### src/rtl/wtc_7seg_counter_ctrl_pkg.sv
// Shared types and helpers for the button-driven two-digit BCD counter.
// Mode encodings match what the wtc_7seg digit drivers expect.
package wtc_7seg_counter_ctrl_pkg;

  localparam int MODE_W  = 3;
  localparam int DIGIT_W = 4;
  localparam int NUM_BTN = 4;

  localparam int BTN_INC   = 0;
  localparam int BTN_DEC   = 1;
  localparam int BTN_MODE  = 2;
  localparam int BTN_CLEAR = 3;

  typedef enum logic [MODE_W-1:0] {
    MODE_STATIC     = 3'd0,
    MODE_BLINK_SLOW = 3'd1,
    MODE_BLINK_MED  = 3'd2,
    MODE_BLINK_FAST = 3'd3
  } mode_e;

  typedef enum logic [1:0] {
    ST_IDLE,
    ST_HELD,
    ST_REPEAT
  } step_state_e;

  typedef struct packed {
    logic [DIGIT_W-1:0] tens;
    logic [DIGIT_W-1:0] ones;
  } bcd_t;

  // One BCD step with wrap 99->00 / 00->99; carry/borrow lands in the same step.
  function automatic bcd_t bcd_step(input bcd_t v, input logic up);
    bcd_t r;
    r = v;
    if (up) begin
      if (v.ones == 4'd9) begin
        r.ones = 4'd0;
        r.tens = (v.tens == 4'd9) ? 4'd0 : v.tens + 4'd1;
      end else begin
        r.ones = v.ones + 4'd1;
      end
    end else begin
      if (v.ones == 4'd0) begin
        r.ones = 4'd9;
        r.tens = (v.tens == 4'd0) ? 4'd9 : v.tens - 4'd1;
      end else begin
        r.ones = v.ones - 4'd1;
      end
    end
    return r;
  endfunction

endpackage

### src/rtl/wtc_7seg_counter_ctrl_debounce.sv
// Single-button debouncer: the level follows the raw input only after it
// has disagreed for DEBOUNCE_CYCLES consecutive cycles.
module wtc_debounce #(
  parameter int DEBOUNCE_CYCLES = 250000
) (
  input  logic i_Clk,
  input  logic i_Rst,
  input  logic i_Raw,
  output logic o_Level
);

  localparam int CNT_W = (DEBOUNCE_CYCLES > 1) ? $clog2(DEBOUNCE_CYCLES) : 1;

  logic [CNT_W-1:0] cnt;

  always_ff @(posedge i_Clk or posedge i_Rst) begin
    if (i_Rst) begin
      cnt     <= '0;
      o_Level <= 1'b0;
    end else if (i_Raw == o_Level) begin
      cnt <= '0;
    end else if (cnt == CNT_W'(DEBOUNCE_CYCLES - 1)) begin
      o_Level <= i_Raw;
      cnt     <= '0;
    end else begin
      cnt <= cnt + 1'b1;
    end
  end

endmodule

### src/rtl/wtc_7seg_counter_ctrl.sv
// Two-digit BCD counter driven by four debounced buttons: inc/dec with
// hold-to-repeat, mode cycling and clear; outputs feed two 7-seg drivers.
module wtc_7seg_counter_ctrl
  import wtc_7seg_counter_ctrl_pkg::*;
#(
  parameter int DEBOUNCE_CYCLES = 250000,
  parameter int HOLD_CYCLES     = 12500000,
  parameter int REPEAT_CYCLES   = 2500000,
  parameter int MODE_MAX        = 3
) (
  input  logic               i_Clk,
  input  logic               i_Rst,
  input  logic               i_Switch_1,
  input  logic               i_Switch_2,
  input  logic               i_Switch_3,
  input  logic               i_Switch_4,
  output logic [DIGIT_W-1:0] o_Ones_Num,
  output logic [DIGIT_W-1:0] o_Tens_Num,
  output logic [MODE_W-1:0]  o_Mode,
  output logic               o_Update
);

  localparam int HOLD_W = (HOLD_CYCLES > 1) ? $clog2(HOLD_CYCLES) : 1;
  localparam int REP_W  = (REPEAT_CYCLES > 1) ? $clog2(REPEAT_CYCLES) : 1;

  logic [NUM_BTN-1:0] raw, level, level_q, press;

  assign raw = {i_Switch_4, i_Switch_3, i_Switch_2, i_Switch_1};

  for (genvar g = 0; g < NUM_BTN; g++) begin : g_db
    wtc_debounce #(.DEBOUNCE_CYCLES(DEBOUNCE_CYCLES)) u_db (
      .i_Clk  (i_Clk),
      .i_Rst  (i_Rst),
      .i_Raw  (raw[g]),
      .o_Level(level[g])
    );
  end

  always_ff @(posedge i_Clk or posedge i_Rst) begin
    if (i_Rst) level_q <= '0;
    else       level_q <= level;
  end

  assign press = level & ~level_q;

  step_state_e         state;
  logic                dir_up;
  logic [HOLD_W-1:0]   hold_cnt;
  logic [REP_W-1:0]    rep_cnt;
  bcd_t                count;
  logic [MODE_W-1:0]   mode;
  logic                update;

  logic inc_p, dec_p, clr_p, mode_p, active_level, do_step, step_up;

  assign inc_p        = press[BTN_INC];
  assign dec_p        = press[BTN_DEC];
  assign clr_p        = press[BTN_CLEAR];
  assign mode_p       = press[BTN_MODE];
  assign active_level = dir_up ? level[BTN_INC] : level[BTN_DEC];

  // Simultaneous inc+dec presses cancel; release takes priority over a due step.
  always_comb begin
    do_step = 1'b0;
    step_up = dir_up;
    case (state)
      ST_IDLE: begin
        if (inc_p ^ dec_p) begin
          do_step = 1'b1;
          step_up = inc_p;
        end
      end
      ST_HELD:   do_step = active_level && (hold_cnt == HOLD_W'(HOLD_CYCLES - 1));
      ST_REPEAT: do_step = active_level && (rep_cnt == REP_W'(REPEAT_CYCLES - 1));
      default:   do_step = 1'b0;
    endcase
  end

  always_ff @(posedge i_Clk or posedge i_Rst) begin
    if (i_Rst) begin
      state    <= ST_IDLE;
      dir_up   <= 1'b1;
      hold_cnt <= '0;
      rep_cnt  <= '0;
      count    <= '0;
      mode     <= MODE_STATIC;
      update   <= 1'b0;
    end else begin
      update <= do_step | clr_p | mode_p;

      if (mode_p)
        mode <= (mode == MODE_W'(MODE_MAX)) ? MODE_STATIC : mode + 1'b1;

      if (clr_p) begin
        count    <= '0;
        state    <= ST_IDLE;
        hold_cnt <= '0;
        rep_cnt  <= '0;
      end else begin
        if (do_step)
          count <= bcd_step(count, step_up);
        case (state)
          ST_IDLE: begin
            if (inc_p ^ dec_p) begin
              state    <= ST_HELD;
              dir_up   <= inc_p;
              hold_cnt <= '0;
            end
          end
          ST_HELD: begin
            if (!active_level) begin
              state <= ST_IDLE;
            end else if (hold_cnt == HOLD_W'(HOLD_CYCLES - 1)) begin
              state   <= ST_REPEAT;
              rep_cnt <= '0;
            end else begin
              hold_cnt <= hold_cnt + 1'b1;
            end
          end
          ST_REPEAT: begin
            if (!active_level)
              state <= ST_IDLE;
            else if (rep_cnt == REP_W'(REPEAT_CYCLES - 1))
              rep_cnt <= '0;
            else
              rep_cnt <= rep_cnt + 1'b1;
          end
          default: state <= ST_IDLE;
        endcase
      end
    end
  end

  assign o_Ones_Num = count.ones;
  assign o_Tens_Num = count.tens;
  assign o_Mode     = mode;
  assign o_Update   = update;

endmodule

### config.mk
export PLATFORM = ihp-sg13g2
export DESIGN_NAME = wtc_7seg_counter_ctrl
export DESIGN_NICKNAME = d
export VERILOG_FILES = /design/src/rtl/wtc_7seg_counter_ctrl_pkg.sv /design/src/rtl/wtc_7seg_counter_ctrl_debounce.sv /design/src/rtl/wtc_7seg_counter_ctrl.sv
export SDC_FILE = /design/constraint.sdc
export NUM_CORES = 1
export LEC_CHECK = 0
export ABC_AREA = 1
export BUFFER_PORTS_ARGS = -buffer_cell sg13g2_buf_2
export CAP_MARGIN = 20
export CELL_PAD_IN_SITES_DETAIL_PLACEMENT = 0
export CELL_PAD_IN_SITES_GLOBAL_PLACEMENT = 1
export CORE_AREA = 30 30 221 224
export CTS_CLUSTER_SIZE = 6
export DETAILED_ROUTE_END_ITERATION = 6
export DIE_AREA = 0 0 251 254
export PLACE_DENSITY_LB_ADDON = 0.1
export SLEW_MARGIN = 30
export SYNTH_ARGS = -nofsm -noshare
export SYNTH_HDL_FRONTEND = slang
export SYNTH_SLANG_ARGS = --single-unit
export TNS_END_PERCENT = 30
### constraint.sdc
create_clock -name i_Clk -period 5.7 [get_ports i_Clk]
set_input_delay 0.285 -clock i_Clk [delete_from_list [all_inputs] [get_ports i_Clk]]
set_output_delay 0.285 -clock i_Clk [all_outputs]
set_load 0.01 [all_outputs]
Word level (Yosys, flattened, before mapping)
Index checks and enable logic that the tools add are counted.

word-level totals
  flip-flop bits (word level) = 141
  bits in latches = 0
  input bits = 6
  bits in writable memories = 0
  memory bits (read-only) = 0
  memories = 0
  logic and storage cells = 117
  output and inout bits = 12

operators by class
  bitwise gates (word level) = 9
  reductions and logical operators = 17
  multipliers = 0
  magnitude comparators = 0
  shifts and indexed selects = 0
  divide/modulo/power cells = 0
  add/subtract/negate cells = 11
  equal/unequal tests = 23
  multiplexer cells = 40

operator list
  cell                   count
  $mux 18                8
  $mux 22                5
  $mux 24                4
  $add 18x1->18 const B  4
  $eq 18x18->1 const B   4
  $pmux 24 s2            1
  $pmux 22 s2            1
  $add 24x1->24 const B  1
  $eq 24x24->1 const B   1
  $mux 4                 6
  $mux 8                 3
  $add 22x1->22 const B  1
  $eq 22x22->1 const B   1
  $ne 3x3->1 const B     6
  $mux 2                 5
  $reduce_bool 3->1      3
  $add 4x1->4 const B    2
  $eq 4x4->1 const B     2
  $logic_not 4->1        2
  $reduce_and 2->1       4
  $reduce_and 4->1       2
  $sub 4x1->4 const B    2
  $pmux 2 s3             1
  $reduce_and 3->1       2
  18 further kinds       29

Depth between registers and ports, before layout
Gate-level depths: netlist (run 1).

  depth in word-level cells = 8
  depth in mapped cells = 13

Hierarchy
From an unflattened synthesis (run 1), not the netlist that was laid out.

unflattened totals
  cells, all modules = 837
  area, all modules = 12735.0 µm²

modules (own cells, without submodules)
  module                 area each (µm²)  sequential area each (µm²)  cells each  instances
  wtc_debounce           1620.3           930.8                       100         4
  wtc_7seg_counter_ctrl  6253.9           3184.3                      437         1

Worst setup path after synthesis (run 1)
OpenSTA, ideal clock, no wires.

  kind = register -> register
  start point = register g_db[3].u_db.cnt[0]
  end point = register g_db[3].u_db.cnt[16]
  required time = 5581 ps
  clock period less this slack = 1437 ps
  cell stages (with the launch flop) = 11
  slack = 4263 ps
  buffers on the path = 0
  setup time = 119 ps
  arrival = 1318 ps
  path through = dfrbpq_1 -> nand2_2 -> nor3_2 -> nand4_1 -> nor3_2 -> nand4_1 -> nor3_2 -> nand3_1 -> nand2_1 -> nand2_2 -> nor2b_2

on the way
  cells in the longest elaborated chain, start to end = 3
  elaborated cells on any way between the ends = 4
  classes of those cells = add/sub (1); eq/ne (1); mux (2)

RTL lines
  element                                               line                                                                        RTL
  from (decl)                                           wtc_7seg_counter_ctrl_debounce.sv:14                                        logic [CNT_W-1:0] cnt;
  from (signal assigned)                                wtc_7seg_counter_ctrl_debounce.sv:26                                        cnt <= cnt + 1'b1;
  $add 18x1->18 / $eq 18x18->1 (equally long branches)  wtc_7seg_counter_ctrl_debounce.sv:26, wtc_7seg_counter_ctrl_debounce.sv:22
  $mux 18 *                                             wtc_7seg_counter_ctrl_debounce.sv:22                                        end else if (cnt == CNT_W'(DEBOUNCE_CYCLES - 1)) begin
  $mux 18 *                                             wtc_7seg_counter_ctrl_debounce.sv:20                                        end else if (i_Raw == o_Level) begin

Mark *: on every way between the ends. The rest lies on a longest branch, timed or not.
A chain may end at the register's enable or synchronous reset.

Worst setup path after layout (run 1)
  start point = register g_db[1].u_db.o_Level
  end point = register hold_cnt[16]

on the way
  cells in the longest elaborated chain, start to end = 4
  elaborated cells on any way between the ends = 6
  classes of those cells = eq/ne (2); mux (1); bitwise (2); reduce/logical (1)

RTL lines
  element                       line                                  RTL
  from (decl)                   wtc_7seg_counter_ctrl_debounce.sv:9   output logic o_Level
  from (signal assigned)        wtc_7seg_counter_ctrl_debounce.sv:23  o_Level <= i_Raw;
  $and 4x4->4                   wtc_7seg_counter_ctrl.sv:44           assign press = level & ~level_q;
  $xor 1x1->1                   wtc_7seg_counter_ctrl.sv:104          if (inc_p ^ dec_p) begin
  $ne 3x3->1 (no line)          n/a
  $reduce_and 4->1 (no line) *  n/a
  to (signal assigned)          wtc_7seg_counter_ctrl.sv:117          hold_cnt <= hold_cnt + 1'b1;
  to (decl)                     wtc_7seg_counter_ctrl.sv:48           logic [HOLD_W-1:0] hold_cnt;

Marks and branches as above.

==> impl_metrics.py, run 1 <==
metrics = {
    "cells_and_area": {
        "utilization": 0.3945,
        "diodes": 0,
        "syn2layout_area_growth_pct": 15.18,
        "drive_gt1_frac": 0.09462,
        "fin_cells": 930,
        "n_fill_cell": 2287,
        "final_area_um2": 14490,
        "nets": 925,
    },
    "sta": {
        "whs_ns": 0.1307,
        "worst_slack_ns": 3.872,
        "finalSetupViolCount": 0,
        "tightest_slew_ns": 0.3657,
        "fin_crit_ns": 1.828,
        "max_freq_ghz": 0.5471,
        "timing_hold_violations_final": 0,
        "post-route-period-util": 0.3207,
        "drv_fanout": 1,
        "slew_headroom": 0.8542,
        "final_max_slew_viol_count": 0,
        "finalSetupTns_ns": 0,
        "fin_skew_ns": 0.004711,
        "rsz0062_at_grt": "false",
    },
    "place": {
        "dp.cells": 868,
        "place_congestion": 0.4667,
        "dpl.hpwl_um": 15070,
        "port_buffers": 17,
        "placed_cell_area_um2": 12920,
        "dp_slack_ns": 3.805,
    },
    "cts": {
        "cts_buffer_depth": 3,
        "clk_pin_slew_ns": 0.02,
        "cts_hold_buf": 0,
        "ctsRootBufferMaster": "buf_8",
        "cts_tree": "built",
        "clk_latency_ns": 0.37,
        "postCtsResizedCells": 0,
        "cts_max_level": 5,
        "cts_sinks": 141,
        "cts_made_buffers": 49,
        "postCtsSetupRepairBufs": 0,
    },
    "global_route": {
        "track_usage": 0.04414,
        "grt_overflow_total": 0,
        "grt_pass1_vias": 5822,
        "grt_pass1_wl_um": 34210,
        "antenna_found_initial": 0,
        "grt_max_degree": 17,
    },
    "hold_path": {
        "holdPathStages": 2,
        "min_path_type": "primary input to register",
        "hold-path-endpoint": "g_db[2].u_db.o_Level",
        "worstHoldStart": "i_Switch_3",
    },
    "synth": {
        "synth_common_cells": "dfrbpq_1 (141), inv_1 (132), nor2_1 (127), nor3_1 (86), nand2_1 (82)",
        "synthCells": 826,
        "synth_area_per_cell_um2": 15.23,
        "ys_seq_elements": 141,
        "synthFlopType": "dfrbpq_1",
        "synthesis.nets": 832,
        "post-synth-top-count-cell": "dfrbpq_1",
        "synth_area_leaders": "dfrbpq_1 (55%), nor2_1 (7.3%), nor3_1 (6.2%), inv_1 (5.7%), nand2_1 (4.7%)",
        "ys_seq_area_frac": 0.5490,
        "synth_area_um2": 12580,
        "synth_warnings": 1,
        "yosys.area.top_type": "dfrbpq_1",
        "netlist.area_leader.share": 0.5490,
        "synth.distinct_cells": 28,
    },
    "routing": {
        "routed_wl_um": 20480,
        "firstDrtPassIters": 4,
        "wl_metal3_um": 9337,
        "vias_per_cell": 5.949,
        "route.detailed.wl_per_inst_um": 22.02,
        "drt-metal2-wl_um": 11000,
        "dr.first_iter.drc_count": 192,
        "vias": 5533,
        "drt.antenna.violating_nets": 0,
        "drc": 0,
        "wl_metal4_um": 142,
    },
    "worst_setup_path": {
        "reg2regPathDepth": 12,
        "r2r_end": "hold_cnt[16]",
        "crit_path_max_fanout": 8,
        "cp.arrival_ns": 2.07,
        "start_kind": "register",
        "reg2reg_slack_ns": 3.87,
        "path_class": "register to register",
        "critPathCaptureType": "register",
        "r2r-start": "g_db[1].u_db.o_Level",
        "cp.required_ns": 5.94,
    },
    "die": {
        "die_y_um": 254,
        "core_area_um2": 36740,
        "rows": 51,
        "taps": 0,
        "die_area_um2": 63750,
        "die_x_um": 251,
        "ios": 18,
        "initial_utilization": 0.3425,
    },
    "run_status": {
        "violations": "max-fanout violations",
        "status": "finished with violations",
    },
    "power": {
        "ir_drop_mv": 2.897,
        "power_mw": 2.976,
        "p_per_area_nw_per_um2": 205.4,
        "leakage_nw": 1463,
    },
    "flow_run": {
        "drv_cap": 0,
    },
}
-- layout make-up --
cell class              count  area (um2)  share of cell area
flip-flops and latches    141        6907              0.4766
multi-input cells         541        4870              0.3360
clock buffers              49        1504              0.1038
inverters                 134       733.0             0.05058
repair buffers             52       408.2             0.02817
clock inverters            13       70.76            0.004882
-- critical path, cell delays in order (launching register included) --
cell and delay [ns]:
dfrbpq_1 0.22, nor2b_1 0.16, xnor2_1 0.12, nand2_1 0.14
inv_1 0.06, nor2_1 0.10, nand2_1 0.12, buf_1 0.18
buf_1 0.20, nand2b_1 0.13, nor3_1 0.14, o21ai_1 0.08
nor2_1 0.05
-- where the power goes --
part           total [mW]  switching, mW  internal (mW)
registers            1.48         0.0421           1.44
logic               0.299          0.196          0.104
clock network        1.20          0.358          0.838
total                2.98          0.595           2.38
-- per-layer routing --
metal   part of all wire  global-route usage  vias up
Metal1                 -                   -     3029
Metal2              0.54              0.1035     2467
Metal3              0.46             0.07549       37
Metal4            0.0069                   0        0
Metal5                 0                   0        -
-- kinds of logic after synthesis --
family                 share of synthesized area
AO/OA/AOI/OAI                            0.05710
AND/OR/NAND/NOR                           0.3069
multiplexers                            0.005768
XOR/XNOR                                 0.01730
buffers and inverters                    0.06402
flip-flops                                0.5490
-- placed cells by master, fill, tap and decap left out, types with 30 or more instances in the layout --
cell type and instances:
inv_1 145, dfrbpq_1 141, nor2_1 127, nor3_1 86
nand2_1 82, o21ai_1 45, nand3_1 35, buf_1 35
buf_8 33, nand4_1 32, a21oi_1 30
-- registers in the layout, summed over array words and instances (netlist names) --
| register | flops |
|---|---|
| dir_up | 1 |
| o_Update | 1 |
| level_q | 4 |
| g_db.u_db.o_Level | 4 |
| o_Mode | 3 |
| rep_cnt | 22 |
| state | 2 |
| o_Tens_Num | 4 |
| o_Ones_Num | 4 |
| hold_cnt | 24 |
| g_db.u_db.cnt | 72 |
-- worst max path at each step --
stage,startpoint,to,slack [ns],cells after the start
global placement,g_db[3].u_db.o_Level,hold_cnt[16],3.87,9
floorplan,i_Rst,dir_up,2.80,1
CTS,g_db[3].u_db.o_Level,hold_cnt[16],3.80,9
detailed placement,g_db[3].u_db.o_Level,hold_cnt[16],3.81,9
finish,g_db[1].u_db.o_Level,hold_cnt[16],3.87,12
global route,g_db[3].u_db.o_Level,hold_cnt[16],3.59,9
(Power assumes the default switching activity.)
==> inputs of run 2 (changes only) <==
==> constraint.sdc (replaced) <==
create_clock -name i_Clk -period 1.7 [get_ports i_Clk]
set_input_delay 0.085 -clock i_Clk [delete_from_list [all_inputs] [get_ports i_Clk]]
set_output_delay 0.085 -clock i_Clk [all_outputs]
set_load 0.01 [all_outputs]
==> impl_metrics.py, run 2 (synthesis gave the netlist of run 1 again) <==
metrics = {
    "power": {
        "leakage_nw": 1441,
        "switching_share": 0.1998,
        "pwr-share-clk": 0.397,
        "p_per_area_nw_per_um2": 674.1,
        "p_int_mw": 8.055,
        "p_seq_frac": 0.493,
        "ir_drop_mv": 8.296,
        "p_comb_frac": 0.110,
        "power_switching_mw": 2.012,
        "power_mw": 10.07,
    },
    "worst_setup_path": {
        "critPathMaxStageDelay_ns": 0.20,
        "cp.required_ns": 1.95,
        "critPathCaptureType": "register",
        "crit_path_max_fanout": 5,
        "cp.arrival_ns": 1.80,
        "slowest_stage": "dfrbpq_1",
        "start_kind": "register",
        "critical_path.top_delay_family": "simple AND/OR/NAND/NOR gates",
        "path_class": "register to register",
        "critPathBufInv": 0,
        "path_cells": "nand3_1, nor2b_2, nand4_1, nor3_2, nand4_1, nor3_2, nand2_1, nor2b_1, nor2_1, nor2_1",
    },
    "routing": {
        "route.detailed.wl_per_inst_um": 21.65,
        "firstDrtPassIters": 4,
        "drc": 0,
        "drt.antenna.violating_nets": 0,
        "dr.first_iter.drc_count": 220,
        "vias_per_cell": 5.838,
        "routed_wl_um": 21020,
        "vias": 5669,
    },
    "sta": {
        "final_max_slew_viol_count": 0,
        "tightest_slew_ns": 0.2632,
        "slew_headroom": 0.8950,
        "post-route-period-util": 0.9104,
        "drv_fanout": 1,
        "rsz0062_at_grt": "true",
        "finalSetupViolCount": 0,
        "fin_skew_ns": 0.01188,
        "timing_hold_violations_final": 0,
        "max_freq_ghz": 0.6461,
        "fin_crit_ns": 1.548,
    },
    "cts": {
        "cts_sinks": 141,
        "clk_latency_ns": 0.37,
        "cts_made_buffers": 49,
        "cts_tree": "built",
        "cts_buffer_depth": 3,
        "cts_max_level": 5,
        "clk_pin_slew_ns": 0.03,
        "ctsRootBufferMaster": "buf_8",
    },
    "die": {
        "die_area_um2": 63750,
        "die_x_um": 251,
        "core_area_um2": 36740,
        "rows": 51,
        "die_y_um": 254,
        "ios": 18,
        "taps": 0,
        "initial_utilization": 0.3425,
    },
    "cells_and_area": {
        "top_regs": "g_db.u_db.cnt (72), hold_cnt (24), rep_cnt (22)",
        "layout_common_cells": "inv_1 (144), dfrbpq_1 (141), nor2_1 (126)",
        "utilization": 0.4066,
        "syn2layout_area_growth_pct": 18.70,
        "final_area_um2": 14940,
        "largest_reg_flops": 72,
        "regMostFlops": "g_db.u_db.cnt",
        "layout_commonest_cell": "inv_1",
        "nets": 966,
        "drive_gt1_frac": 0.1050,
        "diodes": 0,
    },
    "global_route": {
        "grt_max_degree": 17,
        "antenna_found_initial": 0,
        "track_usage": 0.04587,
        "grt_pass1_vias": 6013,
        "grt_pass1_wl_um": 35450,
        "grt_overflow_total": 0,
    },
    "place": {
        "port_buffers": 17,
        "placed_cell_area_um2": 13230,
        "place_congestion": 0.4609,
        "dpl.hpwl_um": 15620,
    },
    "flow_run": {
        "drv_cap": 0,
    },
    "hold_path": {
        "min_path_type": "primary input to async pin",
    },
    "run_status": {
        "violations": "max-fanout violations",
        "status": "finished with violations",
    },
}
run 2: final cells by class:
cell class / instances / area [um2]
Multi-Input combinational cell: 541 / 4913
Fill cell: 2276 / 21800
Clock buffer: 49 / 1504
Sequential cell: 141 / 6907
Inverter: 134 / 734.8
Timing Repair Buffer: 93 / 805.6
Clock inverter: 13 / 70.76
run 2: final timing paths:
| check | start | endpoint | slack [ns] | cells past startpoint |
|---|---|---|---|---|
| max | g_db[1].u_db.cnt[0] | g_db[1].u_db.cnt[17] | 0.15 | 10 |
| min | i_Rst | g_db[1].u_db.cnt[5] | 0.13 | 3 |
| max in group asynchronous | i_Rst | rep_cnt[13] | 1.11 | 4 |
| min reg2reg | g_db[2].u_db.o_Level | level_q[2] | 0.23 | 0 |
| max reg2reg | g_db[1].u_db.cnt[0] | g_db[1].u_db.cnt[17] | 0.15 | 10 |
| min in group i_Clk | g_db[2].u_db.o_Level | level_q[2] | 0.23 | 0 |
run 2: routing by layer:
metal	share of wire	wire length [um]	GRT usage
Metal2	0.54	11310	0.1077
Metal4	0.0037	78	0
Metal3	0.46	9635	0.07830
Metal5	0	0	0
run 2: what timing repair did:
item | CTS | global route
setup buffers | 0 | 2
hold endpoints to repair | 5 | 0
endpoints found under the setup margin | 0 | 31
hold buffers | 4 | 0
resized for setup | 0 | 11
run 2: power by group through the flow:
stage	sequential, mW	clock [mW]	combinational (mW)
2_1_floorplan	4.98	0	0.704
5_1_grt	4.99	4.24	1.29
3_5_place_dp	5.00	0	1.11
3_3_place_gp	4.99	0	1.11
4_1_cts	4.97	4.06	1.12
6_report	4.96	3.99	1.11
run 2: through the flow:
| step | setup slack [ns] | setup TNS [ns] | hold slack [ns] | instances |
|---|---|---|---|---|
| 5_1_grt | -0.04859 | -0.09936 | 0.1137 | 971 |
| 3_3_place_gp | 0.09758 | 0 | 0.2291 | 903 |
| 6_report | 0.1523 | 0 | 0.1262 | 971 |
| 3_5_place_dp | 0.04627 | 0 | 0.2339 | 903 |
| 4_1_cts | 0.04917 | 0 | 0.1293 | 969 |
| 2_1_floorplan | 0.1780 | 0 | 0.2163 | 826 |
run 2: tightest hold or removal path: stages:
cell and delay [ns]:
buf_2 0.06, inv_2 0.10, buf_1 0.13
